[src/rtl/fir_mem_sequencer_if.sv]
// Memory-side bus of the FIR sequencer: sample read port (master drives address)
// and result write port (master drives address, data and strobes).
interface fir_mem_sequencer_if #(
   parameter int DW = 12,
   parameter int AW = 8,
   parameter int OW = 22
);
   logic                 in_ce_n;
   logic [AW-1:0]        in_addr;
   logic signed [DW-1:0] in_data;
   logic                 out_ce_n;
   logic                 out_we_n;
   logic [AW-1:0]        out_addr;
   logic signed [OW-1:0] out_data;

   modport master (
      output in_ce_n, in_addr,
      input  in_data,
      output out_ce_n, out_we_n, out_addr, out_data
   );

   modport slave (
      input  in_ce_n, in_addr,
      output in_data,
      input  out_ce_n, out_we_n, out_addr, out_data
   );
endinterface

[src/rtl/fir_mem_sequencer.sv]
// Memory-to-memory FIR filter: streams len samples from the input memory,
// filters them (direct or transposed form) and writes saturated results back.
module fir_mem_sequencer #(
   parameter int DW   = 12,
   parameter int CW   = 12,
   parameter int TAPS = 5,
   parameter int AW   = 8,
   parameter int OW   = 22
) (
   input  logic                    clk,
   input  logic                    rstn,
   input  logic                    start,
   input  logic                    mode,
   input  logic [AW:0]             len,
   input  logic                    coef_we,
   input  logic [$clog2(TAPS)-1:0] coef_idx,
   input  logic signed [CW-1:0]    coef_data,
   fir_mem_sequencer_if.master     mem,
   output logic                    busy,
   output logic                    done,
   output logic                    sat_flag
);

   localparam int IW  = $clog2(TAPS);
   localparam int ACW = DW + CW + $clog2(TAPS);
   localparam int SW  = (ACW > OW) ? ACW : OW;

   localparam logic [1:0] ST_IDLE  = 2'd0;
   localparam logic [1:0] ST_RUN   = 2'd1;
   localparam logic [1:0] ST_DRAIN = 2'd2;
   localparam logic [1:0] ST_FIN   = 2'd3;

   localparam logic [AW-1:0]      ADDR_ZERO = {AW{1'b0}};
   localparam logic [AW-1:0]      ADDR_ONE  = {{(AW-1){1'b0}}, 1'b1};
   localparam logic [AW:0]        LEN_ZERO  = {(AW+1){1'b0}};
   localparam logic [AW:0]        LEN_ONE   = {{AW{1'b0}}, 1'b1};
   localparam logic signed [SW-1:0] SAT_MAX = SW'({1'b0, {(OW-1){1'b1}}});
   localparam logic signed [SW-1:0] SAT_MIN = ~SAT_MAX;

   function automatic logic clamp_f(input logic signed [ACW-1:0] v);
      logic signed [SW-1:0] w;
      w = SW'(v);
      return (w > SAT_MAX) || (w < SAT_MIN);
   endfunction

   function automatic logic signed [OW-1:0] sat_f(input logic signed [ACW-1:0] v);
      logic signed [SW-1:0] w;
      w = SW'(v);
      if (w > SAT_MAX) begin
         w = SAT_MAX;
      end else if (w < SAT_MIN) begin
         w = SAT_MIN;
      end else begin
         w = SW'(v);
      end
      return w[OW-1:0];
   endfunction

   logic [1:0]            state_r;
   logic                  mode_r;
   logic [AW:0]           len_r;
   logic                  busy_r;
   logic                  done_r;
   logic                  sat_r;
   logic                  in_ce_n_r;
   logic [AW-1:0]         in_addr_r;
   logic                  rd_vld_r;
   logic                  rd_last_r;
   logic [AW-1:0]         rd_addr_r;
   logic                  wr_last_r;
   logic                  out_ce_n_r;
   logic                  out_we_n_r;
   logic [AW-1:0]         out_addr_r;
   logic signed [OW-1:0]  out_data_r;

   logic signed [CW-1:0]  coef_r    [0:TAPS-1];
   logic signed [DW-1:0]  dly_r     [0:TAPS-2];
   logic signed [ACW-1:0] tps_r     [0:TAPS-2];
   logic signed [ACW-1:0] tps_nxt_s [0:TAPS-2];
   logic signed [ACW-1:0] prod_s    [0:TAPS-1];
   logic signed [ACW-1:0] acc_dir_s;
   logic signed [ACW-1:0] acc_s;
   logic signed [DW-1:0]  x_s;
   logic                  sat_hit_s;
   logic signed [OW-1:0]  y_s;
   logic                  start_ok_s;
   logic                  last_addr_s;

   assign x_s         = mem.in_data;
   assign start_ok_s  = (state_r == ST_IDLE) && start;
   assign last_addr_s = ({1'b0, in_addr_r} == (len_r - LEN_ONE));

   // Both filter structures from the sample arriving this cycle; mode picks the result
   always_comb begin
      for (int k = 0; k < TAPS; k++) begin
         prod_s[k] = ACW'(coef_r[k]) * ACW'(x_s);
      end
      acc_dir_s = prod_s[0];
      for (int k = 1; k < TAPS; k++) begin
         acc_dir_s = acc_dir_s + ACW'(coef_r[k]) * ACW'(dly_r[k-1]);
      end
      for (int k = 0; k < TAPS-2; k++) begin
         tps_nxt_s[k] = prod_s[k+1] + tps_r[k+1];
      end
      tps_nxt_s[TAPS-2] = prod_s[TAPS-1];
      if (mode_r) begin
         acc_s = prod_s[0] + tps_r[0];
      end else begin
         acc_s = acc_dir_s;
      end
      sat_hit_s = clamp_f(acc_s);
      y_s       = sat_f(acc_s);
   end

   // Sequencer FSM, address generation, write port and status flags
   always_ff @(posedge clk or posedge rstn) begin
      if (rstn) begin
         state_r    <= ST_IDLE;
         mode_r     <= 1'b0;
         len_r      <= LEN_ZERO;
         busy_r     <= 1'b0;
         done_r     <= 1'b0;
         sat_r      <= 1'b0;
         in_ce_n_r  <= 1'b1;
         in_addr_r  <= ADDR_ZERO;
         rd_vld_r   <= 1'b0;
         rd_last_r  <= 1'b0;
         rd_addr_r  <= ADDR_ZERO;
         wr_last_r  <= 1'b0;
         out_ce_n_r <= 1'b1;
         out_we_n_r <= 1'b1;
         out_addr_r <= ADDR_ZERO;
         out_data_r <= {OW{1'b0}};
      end else begin
         rd_vld_r  <= (state_r == ST_RUN);
         rd_last_r <= (state_r == ST_RUN) && last_addr_s;
         rd_addr_r <= in_addr_r;
         if (rd_vld_r) begin
            out_ce_n_r <= 1'b0;
            out_we_n_r <= 1'b0;
            out_addr_r <= rd_addr_r;
            out_data_r <= y_s;
            wr_last_r  <= rd_last_r;
            if (sat_hit_s) begin
               sat_r <= 1'b1;
            end
         end else begin
            out_ce_n_r <= 1'b1;
            out_we_n_r <= 1'b1;
            wr_last_r  <= 1'b0;
         end
         case (state_r)
            ST_IDLE: begin
               done_r <= 1'b0;
               if (start) begin
                  mode_r <= mode;
                  len_r  <= len;
                  busy_r <= 1'b1;
                  sat_r  <= 1'b0;
                  if (len == LEN_ZERO) begin
                     state_r <= ST_FIN;
                     done_r  <= 1'b1;
                  end else begin
                     state_r   <= ST_RUN;
                     in_ce_n_r <= 1'b0;
                     in_addr_r <= ADDR_ZERO;
                  end
               end
            end
            ST_RUN: begin
               if (last_addr_s) begin
                  state_r   <= ST_DRAIN;
                  in_ce_n_r <= 1'b1;
               end else begin
                  in_addr_r <= in_addr_r + ADDR_ONE;
               end
            end
            ST_DRAIN: begin
               // wr_last_r marks the final write being presented this cycle
               if (wr_last_r) begin
                  state_r <= ST_FIN;
                  done_r  <= 1'b1;
               end
            end
            ST_FIN: begin
               state_r <= ST_IDLE;
               done_r  <= 1'b0;
               busy_r  <= 1'b0;
            end
            default: begin
               state_r   <= ST_IDLE;
               in_ce_n_r <= 1'b1;
               done_r    <= 1'b0;
               busy_r    <= 1'b0;
            end
         endcase
      end
   end

   // Delay line / transposed partial sums: cleared per run, advanced per sample
   always_ff @(posedge clk or posedge rstn) begin
      if (rstn) begin
         for (int k = 0; k < TAPS-1; k++) begin
            dly_r[k] <= {DW{1'b0}};
            tps_r[k] <= {ACW{1'b0}};
         end
      end else if (start_ok_s) begin
         for (int k = 0; k < TAPS-1; k++) begin
            dly_r[k] <= {DW{1'b0}};
            tps_r[k] <= {ACW{1'b0}};
         end
      end else if (rd_vld_r) begin
         dly_r[0] <= x_s;
         for (int k = 1; k < TAPS-1; k++) begin
            dly_r[k] <= dly_r[k-1];
         end
         for (int k = 0; k < TAPS-1; k++) begin
            tps_r[k] <= tps_nxt_s[k];
         end
      end
   end

   // Coefficient bank, writable only while idle and only for valid indices
   always_ff @(posedge clk or posedge rstn) begin
      if (rstn) begin
         for (int k = 0; k < TAPS; k++) begin
            coef_r[k] <= {CW{1'b0}};
         end
      end else if ((state_r == ST_IDLE) && coef_we && (int'(coef_idx) < TAPS)) begin
         coef_r[coef_idx] <= coef_data;
      end
   end

   assign mem.in_ce_n  = in_ce_n_r;
   assign mem.in_addr  = in_addr_r;
   assign mem.out_ce_n = out_ce_n_r;
   assign mem.out_we_n = out_we_n_r;
   assign mem.out_addr = out_addr_r;
   assign mem.out_data = out_data_r;
   assign busy         = busy_r;
   assign done         = done_r;
   assign sat_flag     = sat_r;

   logic unused_iw_s;
   assign unused_iw_s = (IW == 0);

endmodule

[src/flat_wrapper.sv]
// flat-port wrapper written by rule: the top's interface ports become plain ports
module fir_mem_sequencer_flat 
#(
   parameter int DW   = 12,
   parameter int CW   = 12,
   parameter int TAPS = 5,
   parameter int AW   = 8,
   parameter int OW   = 22
)
  (clk, rstn, start, mode, len, coef_we, coef_idx, coef_data, busy, done, sat_flag, mem_in_ce_n, mem_in_addr, mem_in_data, mem_out_ce_n, mem_out_we_n, mem_out_addr, mem_out_data);
  fir_mem_sequencer_if #(.DW(DW), .AW(AW), .OW(OW)) mem_i ();
  input  logic clk;
  input  logic rstn;
  input  logic start;
  input  logic mode;
  input  logic [AW:0] len;
  input  logic coef_we;
  input  logic [$clog2(TAPS)-1:0] coef_idx;
  input  logic signed [CW-1:0] coef_data;
  output logic busy;
  output logic done;
  output logic sat_flag;
  output wire logic [$bits(mem_i.in_ce_n)-1:0] mem_in_ce_n;
  output wire logic [$bits(mem_i.in_addr)-1:0] mem_in_addr;
  input wire logic [$bits(mem_i.in_data)-1:0] mem_in_data;
  output wire logic [$bits(mem_i.out_ce_n)-1:0] mem_out_ce_n;
  output wire logic [$bits(mem_i.out_we_n)-1:0] mem_out_we_n;
  output wire logic [$bits(mem_i.out_addr)-1:0] mem_out_addr;
  output wire logic [$bits(mem_i.out_data)-1:0] mem_out_data;
  assign mem_in_ce_n = mem_i.in_ce_n;
  assign mem_in_addr = mem_i.in_addr;
  assign mem_i.in_data = mem_in_data;
  assign mem_out_ce_n = mem_i.out_ce_n;
  assign mem_out_we_n = mem_i.out_we_n;
  assign mem_out_addr = mem_i.out_addr;
  assign mem_out_data = mem_i.out_data;
  fir_mem_sequencer #(.DW(DW), .CW(CW), .TAPS(TAPS), .AW(AW), .OW(OW)) u_core (.clk(clk), .rstn(rstn), .start(start), .mode(mode), .len(len), .coef_we(coef_we), .coef_idx(coef_idx), .coef_data(coef_data), .mem(mem_i), .busy(busy), .done(done), .sat_flag(sat_flag));
endmodule
[config.mk]
export PLATFORM = asap7
export DESIGN_NAME = fir_mem_sequencer_flat
export DESIGN_NICKNAME = d
export VERILOG_FILES = /design/src/rtl/fir_mem_sequencer_if.sv /design/src/rtl/fir_mem_sequencer.sv /design/src/flat_wrapper.sv
export SDC_FILE = /design/constraint.sdc
export NUM_CORES = 2
export LEC_CHECK = 0
export BUFFER_PORTS_ARGS = -buffer_cell BUFx2_ASAP7_75t_R
export CAP_MARGIN = 40
export CORE_UTILIZATION = 50
export CORNER = BC
export CTS_CLUSTER_DIAMETER = 10
export DETAILED_ROUTE_END_ITERATION = 8
export GPL_TIMING_DRIVEN = 0
export MAX_ROUTING_LAYER = M5
export PLACE_DENSITY = 0.74
export SYNTH_ARGS = -nofsm -noshare
export SYNTH_HDL_FRONTEND = slang
export SYNTH_SLANG_ARGS = --single-unit
[constraint.sdc]
# times in ps, capacitances in fF
create_clock -name clk -period 1450 [get_ports clk]
set_input_delay 217.5 -clock clk [delete_from_list [all_inputs] [get_ports clk]]
set_output_delay 217.5 -clock clk [all_outputs]
set_load 5 [all_outputs]
# --- Word level (Yosys, flattened, before mapping) ---
# Cells that the tools add are included.
op_classes:
  n_mul: 9
  n_eq_ne: 9
  addsub: 10
  n_lt_le_gt_ge: 5
  n_reduce_logical: 18
  bitwise_logic: 1
  muxes: 35
ops:
  columns: ["operator", "n"]
  rows:
  - ["$add A27 B27 Y27", 8]
  - ["$mul A12 B12 Y24", 9]
  - ["$mux W108", 2]
  - ["$mux W48", 2]
  - ["$bwmux W60", 1]
  - ["$mux W22", 2]
  - ["$demux W12 S3", 1]
  - ["$gt A27 B22 Y1 const B", 1]
  - ["$lt A27 B22 Y1 const B", 1]
  - ["$mux W27", 1]
  - ["$mux W8", 3]
  - ["$pmux W8 S2", 1]
  - ["$mux W1", 13]
  - ["$mux W12", 1]
  - ["$eq A8 B9 Y1", 1]
  - ["$logic_not A9 Y1", 1]
  - ["$sub A9 B1 Y9 const B", 1]
  - ["$add A8 B1 Y8 const B", 1]
  - ["$mux W2", 4]
  - ["$pmux W2 S4", 1]
  - ["$reduce_and A4 Y1", 2]
  - ["$ne A2 B2 Y1 const B", 3]
  - ["$reduce_and A2 Y1", 3]
  - ["$reduce_bool A2 Y1", 3]
  - ["14 further kinds", 21]
word_totals:
  ff_bits: 282
  in_bits: 41

# --- Depth between registers and ports, before layout ---
logic_depth:
  ltp_word: 12
  mapped_depth: 50

# --- Worst setup path before layout ---
# No wires, ideal clock.
synth_timing:
  kind: "input to register"
  startpoint: "input port mem_in_data[0]"
  endpoint: "register u_core.out_data_r[0], in the netlist u_core.mem.out_data[0]"
  arrival_ps: 1289.5
  setup_ps: 14.7
  setup_slack_ps: 145.8
  stages: 46
  path_cell_list: "BUFx2 BUFx2 BUFx2 BUFx2 AND2x2 FAx1 XOR2x2 FAx1 INVx1 FAx1 INVx1 OA211x2 OA211x2 OR4x1 OR4x1 AOI22x1 OA21x2 NAND2x1 [10 not listed] AND5x1 OR5x1 AND4x1 OR3x1 MAJx2 OAI21x1 MAJx2 MAJx2 MAJx2 OR3x1 AND4x1 AO221x1 NAND2x1 AND4x1 BUFx2 BUFx2 OA21x2 OA22x2"
synth_between:
  elab_chain_len: 9
  word_cells_on_any_way: 11
  classes_between: "add/sub (5); mul (1); order compare (2); mux (3)"
synth_lines:
  columns: ["element", "line_no", "rtl"]
  rows:
  - ["from (decl)", "flat_wrapper.sv:25", "input wire logic [$bits(mem_i.in_data)-1:0] mem_in_data;"]
  - ["$mul A12 B12 Y24 *", "fir_mem_sequencer.sv:96", "prod_s[k] = ACW'(coef_r[k]) * ACW'(x_s);"]
  - ["$add A27 B27 Y27 (4 in series)", "fir_mem_sequencer.sv:100", "acc_dir_s = acc_dir_s + ACW'(coef_r[k]) * ACW'(dly_r[k-1]);"]
  - ["$mux W27 *", "fir_mem_sequencer.sv:106", "if (mode_r) begin"]
  - ["$lt A27 B22 Y1", "fir_mem_sequencer.sv:51", "end else if (w < SAT_MIN) begin"]
  - ["$mux W22", "fir_mem_sequencer.sv:51", null]
  - ["$mux W22 *", "fir_mem_sequencer.sv:49", "if (w > SAT_MAX) begin"]
  - ["to (signal assigned)", "fir_mem_sequencer.sv:133", "out_data_r <= {OW{1'b0}};"]
  - ["to (signal assigned)", "fir_mem_sequencer.sv:142", "out_data_r <= y_s;"]
  - ["to (decl)", "fir_mem_sequencer.sv:74", "logic signed [OW-1:0] out_data_r;"]
# Every way passes the cells marked *; elsewhere a longest branch is shown, timed or not.
# A chain may end at the register's enable or synchronous reset.

# --- Worst setup path in the final report ---
layout_timing:
  startpoint: "input port mem_in_data[0]"
  endpoint: "register u_core.out_data_r[8], in the netlist u_core.mem.out_data[8]"
# The elaborated chain is that of the path after synthesis.

==> PnR_summary.wiki <==
{| class="wikitable"
! Metric !! Value
|-
| Normalized max-slew margin || a little under three fifths
|-
| Sequential-to-total area share from yosys stat || 11.0%
|-
| Port Buffer Count || approximately 80
|-
| Post-Syn Area per Cell || between 0.1 and 0.15 sq um
|-
| DRC Markers || 0
|-
| Top fanout value on the critical path || 10
|-
| Share of synthesized registers carrying an async set or reset || between 90% and 100%
|-
| Maximum buffer depth of the clock tree || 3
|-
| Root buffer selected by CTS || BUFx16f
|-
| Pin count of the biggest net entering global routing || 54
|-
| Cell accounting for the most synthesized area || FAx1
|-
| Post-detailed-route via-to-cell ratio || 7.56
|-
| Top cell family by delay on the critical path || adder cells
|-
| Actual slew at the worst max-slew pin || between 100 and 150 ps
|-
| Crit start category || input pin
|-
| Combined area of the multi-input logic cells || ~730 sq um
|-
| Setup slack on the worst flop-to-flop path || roughly 150 ps
|-
| Sequential cell area || around 110 sq um
|-
| Clock insertion delay at the later pin of the skew report || ~75 ps
|-
| Cell count after synthesis || ~8,200
|-
| Starting DRC count in detailed routing || approximately 1,500
|-
| Cell Count Post-Placement || just under 9,000
|-
| Maximum clock rate || roughly 700 MHz
|-
| Synth Cell Area || approximately 950 sq um
|-
| Top-area cell type share of the netlist area || between 20% and 30%
|-
| Count of state elements after synthesis || between 200 and 300
|-
| Global-route wire length before repair || roughly 38,000 um
|-
| Worst setup skew after layout || between 10 and 15 ps
|-
| Min-Delay Path Depth || 1
|-
| Final hold violation count || 0
|-
| Initial standard-cell utilization of the core || 50.3%
|-
| Tightest Hold Check Type || flip-flop to flip-flop
|-
| Launch point of the worst hold path || u_core.rd_last_r$_DFF_PP0_
|-
| Post-DP HPWL || 21,600 um
|-
| Synth area leaders || FAx1 (26%), DFFASRHQNx1 (11%), XNOR2x2 (9.8%)
|-
| Element type at the critical path end || flip-flop
|-
| Worst min-delay path endpoint || u_core.wr_last_r$_DFF_PP0_
|-
| Commonest non-fill, non-tap cell in the layout || INVx1
|-
| Commonest cells after routing, fill and taps aside || INVx1 (1,879), FAx1 (1,190), AND2x2 (852)
|-
| Number of clock buffers inserted by TritonCTS || 26
|-
| Slowest cell on crit path || FAx1
|-
| DIE AREA || approximately 0.0021 sq mm
|-
| Average wire length per cell after detail routing || between 2 and 3 um
|-
| Area overhead of the layout relative to synthesis || 5.27%
|-
| Total overflow reported by the global router || 0
|-
| Startpoint of the most critical register-to-register path || u_core.coef_r[24]$_DFFE_PP0P_
|-
| Number of slew-limit violations in the final report || 0
|-
| Share of layout cells above drive strength 1 || between 30% and 40%
|-
| Final wirelength || 25,200 um
|-
| Vias in the first global route || 63,700
|-
| Yosys synthesis warning count || 1
|-
| Register clock-pin slew on the reported worst setup and hold paths || between 10 and 15 ps
|-
| Finished Layout Cells || 9,002
|-
| Crit path DAT || approximately 1500 ps
|-
| Util after Layout || 52.9%
|-
| Vias after detailed routing || 68,000
|-
| Crit path required time || 1503 ps
|-
| H-tree level count || 1
|-
| Total I/O pin count || between 80 and 90
|-
| Core Box Area || between 0.0015 and 0.002 sq mm
|-
| Start-to-end type of the worst setup path || input pin to flip-flop
|-
| Launch point of the worst path || mem_in_data[0]
|-
| Final critical delay including setup and external delays || 1423 ps
|-
| Final nets || just under 10,000
|-
| Fillcell total || 9,383
|-
| Global router's overall resource usage || 18.9%
|-
| Delay of the slowest cell on the worst path || 79 ps
|-
| Diodes inserted || 0
|-
| MaxCap Viol Count || 0
|-
| Die width || about 46 um
|-
| Final RePlAce weighted congestion || about 0.75
|-
| Routed Antenna Nets || 0
|-
| TritonCTS clock tree || built
|-
| Worst reg2reg path depth || 45
|-
| Number of detailed-route iterations in the first pass || 7
|-
| Outcome || finished, final reports clean
|-
| Endpoint of the most critical register-to-register path || u_core.mem.out_data[8]$_DFFE_PP0P_
|-
| Commonest register cell after synthesis || DFFASRHQNx1
|-
| Number of cell rows || approximately 160
|-
| Clk sink count || ~280
|-
| Number of setup violations in the final report || 0
|-
| Tcrit/Tclk final || 98.1%
|-
| Critical path buffers and inverters || 11
|-
| Synth unique cells || 50
|-
| Die boundary height || between 40 and 50 um
|}
[synth_stat cells, drive strengths merged, types with 12 or more instances]
library cell and n:
OAI21 48, OA21 173, BUF 471, AO32 12
NOR2 733, AO22 18, OR4 52, OR3 89
AO221 18, AO21 127, XOR2 326, OAI22 26
INV 1882, NAND2 344, AND2 852, DFFASRHQN 277
AND4 38, OA211 195, OA22 31, FA 1190
AND3 92, AOI21 24, AO211 22, XNOR2 580
MAJ 321, OR2 170
[worst register-to-register path, delay by kind of cell, from the launching register on]
family | cells | stage delay [ps]
AO/OA/AOI/OAI | 8 | 179
buffers and inverters | 8 | 199
adder cells (fa/ha/maj) | 21 | 665
flip-flops | 1 | 39
AND/OR/NAND/NOR | 5 | 108
XOR/XNOR | 3 | 89
[worst max-delay path by stage]
stage                                               endpoint  slack (ps)  depth (start not counted)
final                     u_core.mem.out_data[8]$_DFFE_PP0P_          27                         46
after floorplan           u_core.mem.out_data[0]$_DFFE_PP0P_         146                         46
after global placement    u_core.mem.out_data[1]$_DFFE_PP0P_         -60                         47
after global routing      u_core.mem.out_data[1]$_DFFE_PP0P_        -0.1                         49
after CTS                 u_core.mem.out_data[1]$_DFFE_PP0P_          23                         46
after detailed placement  u_core.mem.out_data[1]$_DFFE_PP0P_         -73                         47
[metal layers]
layer  GRT usage (%)  up-vias  routed length, um
M6                 -        0                  0
M7                 -        -                  0
M5              3.64        0               1120
M1                 -    22300                  -
M2              31.3    39400               7140
M4              5.39      579               4240
M3              30.6     5752              12700
[sequential cells by signal (all words and copies together) (netlist names), 2 cells and up]
| name | flops |
|---|---|
| u_core.dly_r | 48 |
| u_core.len_r | 9 |
| u_core.mem.out_data | 22 |
| u_core.tps_r | 103 |
| u_core.rd_addr_r | 8 |
| u_core.coef_r | 60 |
| u_core.mem.in_addr | 8 |
| u_core.mem.out_addr | 8 |
| u_core.state_r | 2 |
[logic make-up after synthesis]
| kind of cell | share of synthesized area, % |
|---|---|
| AO/OA/AOI/OAI | 9.14 |
| buffers and inverters | 12.3 |
| AND/OR/NAND/NOR | 22.3 |
| flip-flops | 11.0 |
| other | 0.00459 |
| XOR/XNOR | 15.3 |
| adder cells (fa/ha/maj) | 29.9 |
[final cells by class]
type	instances	share of cell area, %
plain buffers	471	3.51
tie cells	277	1.21
flip-flops and latches	277	10.5
clock inverters	20	0.617
inverters	1882	8.22
repair buffers	96	0.859
well taps	403	1.17
clock buffers	28	1.15
multi-input cells	5548	72.8
[through the flow]
stage / setup TNS [ps] / cell area [sq um] / hold slack [ps] / worst slack [ps]
floorplan: 0 / 964 / 32.6 / 146
global placement: -938 / 982 / 33.4 / -60.4
detailed placement: -1228 / 984 / 34.0 / -73.1
CTS: 0 / 1000 / 34.2 / 23.3
global route: -0.147 / 1000 / 34.4 / -0.147
finish: 0 / 1000 / 33.8 / 26.9
[repair_timing]
item                                    4_1_cts  5_1_grt
pin swaps                                     1        5
gates cloned                                  0        0
hold buffers                                  0        0
gates resized for setup                       0        0
endpoints found under the setup margin        2        9
setup buffers                                 1        8
Power is left out: the tool's default activity adds up to more than one toggle a clock period on the data nets, which glitch-free logic cannot reach.
